### src/rtl/fir4_chan_sched_if.sv
// fir4_chan_sched_if: per-channel sample inputs and tagged result output of the FIR scheduler
interface fir4_chan_sched_if #(parameter int W = 16, parameter int NCH = 4);
  localparam int CW = $clog2(NCH);
  logic [NCH-1:0]   in_valid;
  logic [NCH-1:0]   in_ready;
  logic [NCH-1:0]   clr;
  logic [NCH*W-1:0] in_data;
  logic             out_valid;
  logic             out_ready;
  logic             out_warm;
  logic [W+1:0]     out_sum;
  logic [CW-1:0]    out_ch;
  modport master(output in_valid, in_data, clr, out_ready,
                 input  in_ready, out_valid, out_sum, out_ch, out_warm);
  modport slave (input  in_valid, in_data, clr, out_ready,
                 output in_ready, out_valid, out_sum, out_ch, out_warm);
endinterface

### src/rtl/fir4_chan_sched.sv
// fir4_chan_sched: round-robin shares one 4-tap moving-sum engine among NCH channels
module fir4_chan_sched #(
  parameter int W   = 16,
  parameter int NCH = 4
) (
  input logic             clk,
  input logic             reset,
  fir4_chan_sched_if.slave bus
);
  localparam int CW = $clog2(NCH);
  logic [W-1:0]  h0_q [NCH];
  logic [W-1:0]  h0_d [NCH];
  logic [W-1:0]  h1_q [NCH];
  logic [W-1:0]  h1_d [NCH];
  logic [W-1:0]  h2_q [NCH];
  logic [W-1:0]  h2_d [NCH];
  logic [1:0]    fc_q [NCH];
  logic [1:0]    fc_d [NCH];
  logic [CW-1:0] p_q, p_d, ch_q, ch_d, g;
  logic          any, acc, clr_g, valid_q, valid_d, warm_q, warm_d;
  logic [W+1:0]  sum, sum_q, sum_d;
  logic [W-1:0]  smp;
  // scan downward so the last hit is the first candidate at or after p
  always_comb begin
    g   = '0;
    any = 1'b0;
    for (int k = NCH - 1; k >= 0; k--)
      if (bus.in_valid[(int'(p_q) + k) % NCH]) begin
        g   = CW'((int'(p_q) + k) % NCH);
        any = 1'b1;
      end
  end
  assign acc          = any & (~valid_q | bus.out_ready);
  assign bus.in_ready = acc ? NCH'(1) << g : '0;
  assign smp          = bus.in_data[int'(g)*W +: W];
  assign clr_g        = bus.clr[g];
  assign sum          = {2'b0, smp} + (clr_g ? '0 : {2'b0, h0_q[g]} + {2'b0, h1_q[g]} + {2'b0, h2_q[g]});
  // clears land first so a same-cycle accept shifts into an empty history
  always_comb begin
    for (int i = 0; i < NCH; i++) begin
      h0_d[i] = bus.clr[i] ? '0 : h0_q[i];
      h1_d[i] = bus.clr[i] ? '0 : h1_q[i];
      h2_d[i] = bus.clr[i] ? '0 : h2_q[i];
      fc_d[i] = bus.clr[i] ? '0 : fc_q[i];
    end
    if (acc) begin
      h2_d[g] = h1_d[g];
      h1_d[g] = h0_d[g];
      h0_d[g] = smp;
      fc_d[g] = fc_d[g] == 2'd3 ? 2'd3 : fc_d[g] + 2'd1;
    end
    valid_d = acc | (valid_q & ~bus.out_ready);
    sum_d   = acc ? sum : sum_q;
    ch_d    = acc ? g : ch_q;
    warm_d  = acc ? (fc_q[g] == 2'd3) & ~clr_g : warm_q;
    p_d     = acc ? (int'(g) == NCH - 1 ? '0 : g + 1'b1) : p_q;
  end
  always_ff @(posedge clk) begin
    if (reset) begin
      h0_q    <= '{default: '0};
      h1_q    <= '{default: '0};
      h2_q    <= '{default: '0};
      fc_q    <= '{default: '0};
      p_q     <= '0;
      valid_q <= 1'b0;
      sum_q   <= '0;
      ch_q    <= '0;
      warm_q  <= 1'b0;
    end else begin
      h0_q    <= h0_d;
      h1_q    <= h1_d;
      h2_q    <= h2_d;
      fc_q    <= fc_d;
      p_q     <= p_d;
      valid_q <= valid_d;
      sum_q   <= sum_d;
      ch_q    <= ch_d;
      warm_q  <= warm_d;
    end
  end
  assign bus.out_valid = valid_q;
  assign bus.out_sum   = sum_q;
  assign bus.out_ch    = ch_q;
  assign bus.out_warm  = warm_q;
endmodule

### src/flat_wrapper.sv
// flat-port wrapper written by rule: the top's interface ports become plain ports
module fir4_chan_sched_flat 
#(
  parameter int W   = 16,
  parameter int NCH = 4
)
  (clk, reset, bus_in_valid, bus_in_data, bus_clr, bus_out_ready, bus_in_ready, bus_out_valid, bus_out_sum, bus_out_ch, bus_out_warm);
  fir4_chan_sched_if #(.W(W), .NCH(NCH)) bus_i ();
  input logic clk;
  input logic reset;
  input wire logic [$bits(bus_i.in_valid)-1:0] bus_in_valid;
  input wire logic [$bits(bus_i.in_data)-1:0] bus_in_data;
  input wire logic [$bits(bus_i.clr)-1:0] bus_clr;
  input wire logic [$bits(bus_i.out_ready)-1:0] bus_out_ready;
  output wire logic [$bits(bus_i.in_ready)-1:0] bus_in_ready;
  output wire logic [$bits(bus_i.out_valid)-1:0] bus_out_valid;
  output wire logic [$bits(bus_i.out_sum)-1:0] bus_out_sum;
  output wire logic [$bits(bus_i.out_ch)-1:0] bus_out_ch;
  output wire logic [$bits(bus_i.out_warm)-1:0] bus_out_warm;
  assign bus_i.in_valid = bus_in_valid;
  assign bus_i.in_data = bus_in_data;
  assign bus_i.clr = bus_clr;
  assign bus_i.out_ready = bus_out_ready;
  assign bus_in_ready = bus_i.in_ready;
  assign bus_out_valid = bus_i.out_valid;
  assign bus_out_sum = bus_i.out_sum;
  assign bus_out_ch = bus_i.out_ch;
  assign bus_out_warm = bus_i.out_warm;
  fir4_chan_sched #(.W(W), .NCH(NCH)) u_core (.clk(clk), .reset(reset), .bus(bus_i));
endmodule
### config.mk
export PLATFORM = ihp-sg13g2
export DESIGN_NAME = fir4_chan_sched_flat
export DESIGN_NICKNAME = d
export VERILOG_FILES = /design/src/rtl/fir4_chan_sched_if.sv /design/src/rtl/fir4_chan_sched.sv /design/src/flat_wrapper.sv
export SDC_FILE = /design/constraint.sdc
export NUM_CORES = 1
export LEC_CHECK = 0
export ABC_CLOCK_PERIOD_IN_PS = 4900
export BUFFER_PORTS_ARGS = -buffer_cell sg13g2_buf_4
export CELL_PAD_IN_SITES_DETAIL_PLACEMENT = 1
export CELL_PAD_IN_SITES_GLOBAL_PLACEMENT = 2
export CORE_AREA = 25 25 282 285
export DETAILED_ROUTE_END_ITERATION = 7
export DIE_AREA = 0 0 307 310
export PLACE_DENSITY_LB_ADDON = 0.1
export SLEW_MARGIN = 20
export SYNTH_ARGS = -nofsm -noshare
export SYNTH_HDL_FRONTEND = slang
export SYNTH_SLANG_ARGS = --single-unit
### constraint.sdc
create_clock -name clk -period 4.9 [get_ports clk]
set_clock_uncertainty 0.1 [all_clocks]
set_input_delay 0.49 -clock clk [delete_from_list [all_inputs] [get_ports clk]]
set_output_delay 0.49 -clock clk [all_outputs]
set_load 0.05 [all_outputs]
# Word-level counts from Yosys, hierarchy flattened
# Index checks and enable logic that the tools add are counted.
dict set report op_classes {
  n_addsub 8
  n_lt_le_gt_ge 7
  n_bitwise 12
  shifts 2
  muxes 74
  n_eq_ne 3
  mul 0
  n_reduce_logical 4
  n_div 0
}
# op n
set ops {}
lappend ops {{two-way mux 16 bit} 23}
lappend ops {{bitwise mux 64 bit} 3}
lappend ops {{two-way mux 64 bit} 3}
lappend ops {{binary-select mux 16 bit (select 2 bit)} 5}
lappend ops {{indexed part select 64 x 7 -> 16 bit} 1}
lappend ops {{demux 16 bit (select 2 bit)} 1}
lappend ops {{two-way mux 2 bit} 15}
lappend ops {{adder 16 x 18 -> 18 bit} 1}
lappend ops {{adder 18 x 16 -> 18 bit} 1}
lappend ops {{two-way mux 18 bit} 1}
lappend ops {{adder 16 x 16 -> 17 bit} 1}
lappend ops {{< comparator 3 x 4 -> 1 bit (second input constant)} 3}
lappend ops {{two-way mux 1 bit} 12}
lappend ops {{binary-select mux 1 bit (select 2 bit)} 5}
lappend ops {{binary-select mux 2 bit (select 2 bit)} 2}
lappend ops {{bitwise mux 8 bit} 1}
lappend ops {{two-way mux 8 bit} 1}
lappend ops {{adder 2 x 1 -> 2 bit (second input constant)} 3}
lappend ops {{< comparator 2 x 3 -> 1 bit (second input constant)} 2}
lappend ops {{OR reduction 2 bit} 3}
lappend ops {{adder 2 bit (second input constant)} 2}
lappend ops {{demux 2 bit (select 2 bit)} 1}
lappend ops {{equality test 2 bit (second input constant)} 2}
lappend ops {{two-way mux 4 bit} 1}
lappend ops {{other kinds (10)} 17}
dict set report word_totals {
  n_memories 0
  mem_bits_ro 0
  reg_bits 224
  mem_bits_rw 0
  latch_bits 0
}

# Logic depth before layout (Yosys ltp)
dict set report depth {
  ltp_word 18
  depth_mapped 33
  mapped_depth_nobuf 23
}

# Least setup slack after synthesis
# No wires, ideal clock.
dict set report synth_timing {
  path_type {in2reg}
  startpoint {input bus_in_valid[1]}
  endpoint {register u_core.sum_q[17], in the netlist u_core.bus.out_sum[17]}
  n_path_buf 9
  cell_stages 32
  slack_ns 0.470
  arrival_time_ns 4.205
  path_cell_list {or2_2 -> buf_8 -> and4_2 -> nor2_2 -> buf_16 -> mux4_1 -> buf_4 -> a22oi_1 -> buf_4 -> o21ai_1 -> buf_8 -> a21o_1 -> buf_8 -> a221oi_1 -> buf_2 -> xnor2_1 -> a21o_1 -> nor2_2 -> a221oi_1 -> nand3_1 -> a21o_1 -> buf_4 -> mux2_2 -> nor4_2 -> a221oi_1 -> nand3_1 -> buf_8 -> nor3_2 -> nor4_2 -> a221oi_1 -> a221oi_1 -> o21ai_1}
}
dict set report synth_between {
  elab_chain_len 15
  elab_cells_between_ends 37
}
# item line
set synth_lines {}
lappend synth_lines {{start, declared} flat_wrapper.sv:11} ;# input wire logic [$bits(bus_i.in_valid)-1:0] bus_in_valid;
lappend synth_lines {{binary-select mux 1 bit (select 2 bit)} fir4_chan_sched.sv:28} ;# if (bus.in_valid[(int'(p_q) + k) % NCH]) begin
lappend synth_lines {{two-way mux 1 bit (not written as such) (2 in a row)} fir4_chan_sched.sv:28}
lappend synth_lines {{two-way mux 2 bit (4 in a row)} fir4_chan_sched.sv:28}
lappend synth_lines {{NOT 2 -> 3 bit (not written as such)} fir4_chan_sched.sv:37} ;# assign sum = {2'b0, smp} + (clr_g ? '0 : {2'b0, h0_q[g]} + {2'b0, h1_q[g]} + {2'b0, h2_q[g]});
lappend synth_lines {{binary-select mux 16 bit (select 2 bit)} fir4_chan_sched.sv:37}
lappend synth_lines {{two-way mux 16 bit (not written as such) (2 in a row)} fir4_chan_sched.sv:37}
lappend synth_lines {{adder 16 x 16 -> 17 bit} fir4_chan_sched.sv:37}
lappend synth_lines {{adder 18 x 16 -> 18 bit} fir4_chan_sched.sv:37}
lappend synth_lines {{two-way mux 18 bit} fir4_chan_sched.sv:37}
lappend synth_lines {{adder 16 x 18 -> 18 bit} fir4_chan_sched.sv:37}
lappend synth_lines {{end signal, assigned} fir4_chan_sched.sv:76} ;# sum_q <= sum_d;
lappend synth_lines {{end, declared} fir4_chan_sched.sv:21} ;# logic [W+1:0] sum, sum_q, sum_d;
# Several ways; a longest one is shown, not always the timed one. The select of a mux whose other input is x is not followed.
# A chain may end at the register's enable or synchronous reset.

# Worst setup path after layout
# Ends and elaborated chain as after synthesis.

==> impl_metrics.json <==
{
  "crit_path_start_kind": "input pin",
  "internal-power_mw": 4.02,
  "power.leakage_nw": 2090,
  "ys_warn_count": 1,
  "globalplace.congestion": 0.512,
  "drc_errors": 0,
  "cts_tree": "built",
  "synth_comb_area_leader": "simple AND/OR/NAND/NOR gates",
  "synth_top_area_share_pct": 40.0,
  "place.port_buffers": 100,
  "wl_per_cell_um": 36.2,
  "placed_cells": 2068,
  "netlist_area_um2": 27400,
  "power_mw": 5.36,
  "clkPwrFrac_pct": 27.4,
  "worstMarginPinSlew_ns": 0.754,
  "cts_made_buffers": 33,
  "netlist_instances": 1742,
  "hp-class": "reg -> reg",
  "dr_total_vias": 13665,
  "root_buffer": "buf_8",
  "ir_drop_v": 0.00371,
  "finalNetCount": 2183,
  "die_h_um": 310,
  "cts_sinks": 224,
  "finalCriticalPeriod_ns": 4.62,
  "htree_levels": 2,
  "combPwrFrac_pct": 23.4,
  "pwr-share-seq_pct": 49.2,
  "fmax_mhz": 217,
  "reg2regPathDepth": 27,
  "clk_latency_ns": 0.32,
  "stdcell_count": 2106,
  "synth_area_leaders": "dfrbpq_1, mux4_1, nand3b_1",
  "wl_um": 76200,
  "crit_type": "in -> reg",
  "netlist-cell-type-count": 41,
  "postCtsHoldBufs": 0,
  "antenna_found_initial": 0,
  "synth.mux.area_fraction_pct": 9.70,
  "required_ns": 5.00,
  "switching_share_pct": 25.0,
  "synth_compound_area_share_pct": 13.9,
  "final_antenna_net_count": 0,
  "hold_viol": 0,
  "worstPathArrival_ns": 4.72,
  "drive_above_1_share_pct": 7.88,
  "synth_top_area_cell": "dfrbpq_1",
  "clk_path_buf_depth": 3,
  "finalCritPeriodShare_pct": 94.2,
  "yosysMostFrequentCell": "nand2_1",
  "setup_viol": 0,
  "dr.pass1.iters": 4,
  "areaGrowthSynthToFinish_pct": 15.8,
  "ys_seq_area_share_pct": 40.0,
  "clkTransAtPathRegs_ns": 0.03,
  "cellPowerDensity_nw_per_um2": 169,
  "drv_slew": 0,
  "synth_xor_area_share_pct": 4.23,
  "dpl.hpwl_um": 60000,
  "synth.avg_cell_area_um2": 15.7,
  "setup-tns-final_ns": 0,
  "drt_iter0_drc": 754,
  "crit_fanout": 8,
  "first_global_vias": 14462,
  "fp-row-count": 68,
  "drv_cap": 0,
  "fin_worst_hold_slack_ns": 0.197,
  "cp-end-kind": "flop",
  "track_usage_pct": 10.3,
  "antenna_cells": 0,
  "slew_headroom_pct": 69.9,
  "grt_overflow_total": 0,
  "ys.flop_type": "dfrbpq_1",
  "die-area_um2": 95200,
  "yosys.area_share.simple_pct": 25.2,
  "routed_via_density": 6.49,
  "floorplan.tapcells": 0,
  "hold_depth": 2,
  "core_area_um2": 65900,
  "ioPinCount": 101,
  "fanout_violations": 0,
  "die_w_um": 307,
  "ys_seq_elements": 224,
  "start_util_pct": 41.6,
  "p_switching_mw": 1.34,
  "grt_max_degree": 9,
  "ys_top_cells_by_count": "nand2_1, a21oi_1, dfrbpq_1",
  "grt_pass1_wl_um": 113000,
  "status": "finished clean"
}
## power by group through the flow
stage | clock network [mW] | logic, mW | registers (mW)
floorplan | 0 | 0.833 | 2.69
global placement | 0 | 1.24 | 2.66
detailed placement | 0 | 1.25 | 2.66
CTS | 1.47 | 1.26 | 2.64
global route | 1.54 | 1.36 | 2.65
finish | 1.47 | 1.26 | 2.64
## kinds of logic (layout without fill, tap and decap cells)
| logic type | Yosys count | count (layout) |
|---|---|---|
| AND/OR/NAND/NOR | 742 | 742 |
| AO/OA/AOI/OAI | 390 | 390 |
| buffers and inverters | 230 | 371 |
| flip-flops | 224 | 224 |
| XOR/XNOR | 80 | 80 |
| multiplexers | 75 | 75 |
| other | 1 | 224 |
## layer usage
metal,GRT usage (%),wire [µm],up-vias,part of all wire [%]
Metal1,-,-,6848,-
Metal2,23.5,38300,6560,50
Metal3,17.9,36300,254,48
Metal4,0.137,1610,3,2.1
Metal5,0,18,-,0.024
## timing repair
| item | 4_1_cts | 5_1_grt |
|---|---|---|
| setup buffers | 0 | 5 |
| hold endpoints to repair | 0 | 0 |
| resized for setup | 0 | 1 |
| endpoints found under the setup margin | 0 | 4 |
## worst paths after layout
kind	start	to	slack (ns)
hold reg to reg	u_core.bus.out_sum[13]$_SDFFE_PP0P_	u_core.bus.out_sum[13]$_SDFFE_PP0P_	0.20
setup / recovery	bus_in_valid[1]	u_core.bus.out_sum[17]$_SDFFE_PP0P_	0.28
setup reg to reg	u_core.p_q[0]$_SDFFE_PP0P_	u_core.bus.out_sum[17]$_SDFFE_PP0P_	0.31
hold / removal	u_core.bus.out_sum[13]$_SDFFE_PP0P_	u_core.bus.out_sum[13]$_SDFFE_PP0P_	0.20
## layout by cell type (no fill, tap or decap), types with 28 or more instances in the layout
| cell | synthesis | routed |
|---|---|---|
| mux4_1 | 65 | 65 |
| buf_16 | 2 | 28 |
| tiehi | 1 | 224 |
| a21oi_1 | 250 | 250 |
| nor2_1 | 88 | 88 |
| nand2_1 | 286 | 286 |
| o21ai_1 | 39 | 39 |
| dfrbpq_1 | 224 | 224 |
| a22oi_1 | 69 | 69 |
| nand3b_1 | 194 | 194 |
| xnor2_1 | 67 | 67 |
| nor3_1 | 35 | 35 |
| inv_1 | 32 | 32 |
| buf_1 | 161 | 191 |
| buf_4 | 11 | 104 |
## sequential cells by signal (all words and copies together) (netlist names)
name and cells:
u_core.h2_q 64, u_core.h0_q 64, u_core.bus.out_warm 1, u_core.p_q 2, u_core.h1_q 64, u_core.bus.out_ch 2
u_core.fc_q 8, u_core.bus.out_valid 1, u_core.bus.out_sum 18
## critical path, stage by stage
cell and delay, ns:
buf_4 0.07, or2_2 0.09, and4_2 0.20, or2_1 0.18
buf_2 0.22, buf_4 0.22, mux4_1 0.32, o21ai_1 0.08
o21ai_1 0.13, a22oi_1 0.15, or4_1 0.18, a221oi_1 0.10
or4_1 0.27, and2_1 0.13, a221oi_1 0.22, nand3_1 0.15
buf_1 0.11, a21o_1 0.15, mux2_2 0.18, nor3_1 0.13
o21ai_1 0.09, nand3_1 0.12, nor2_1 0.08, nor4_2 0.20
buf_1 0.14, nand3_1 0.09, a221oi_1 0.15, o21ai_1 0.07
## cell type report
class / count / area [µm²]
timing repair buffer: 306 / 3040
tie: 224 / 1630
sequential: 224 / 11000
inverter: 32 / 174
multi-input combinational: 1287 / 14600
clock buffer: 33 / 1390
fill: 4503 / 34100
## per-stage QoR
step / instance area, µm² / utilization (%) / setup WS [ns]
final: 31800 / 48.2 / 0.283
after global routing: 31800 / 48.2 / -0.0216
after CTS: 31700 / 48.1 / 0.239
after detailed placement: 30300 / 46.0 / -0.134
after global placement: 30300 / 46.0 / 0.0138
after floorplan: 29100 / - / 0.470
Note: power is estimated with default switching activity, not from simulation.
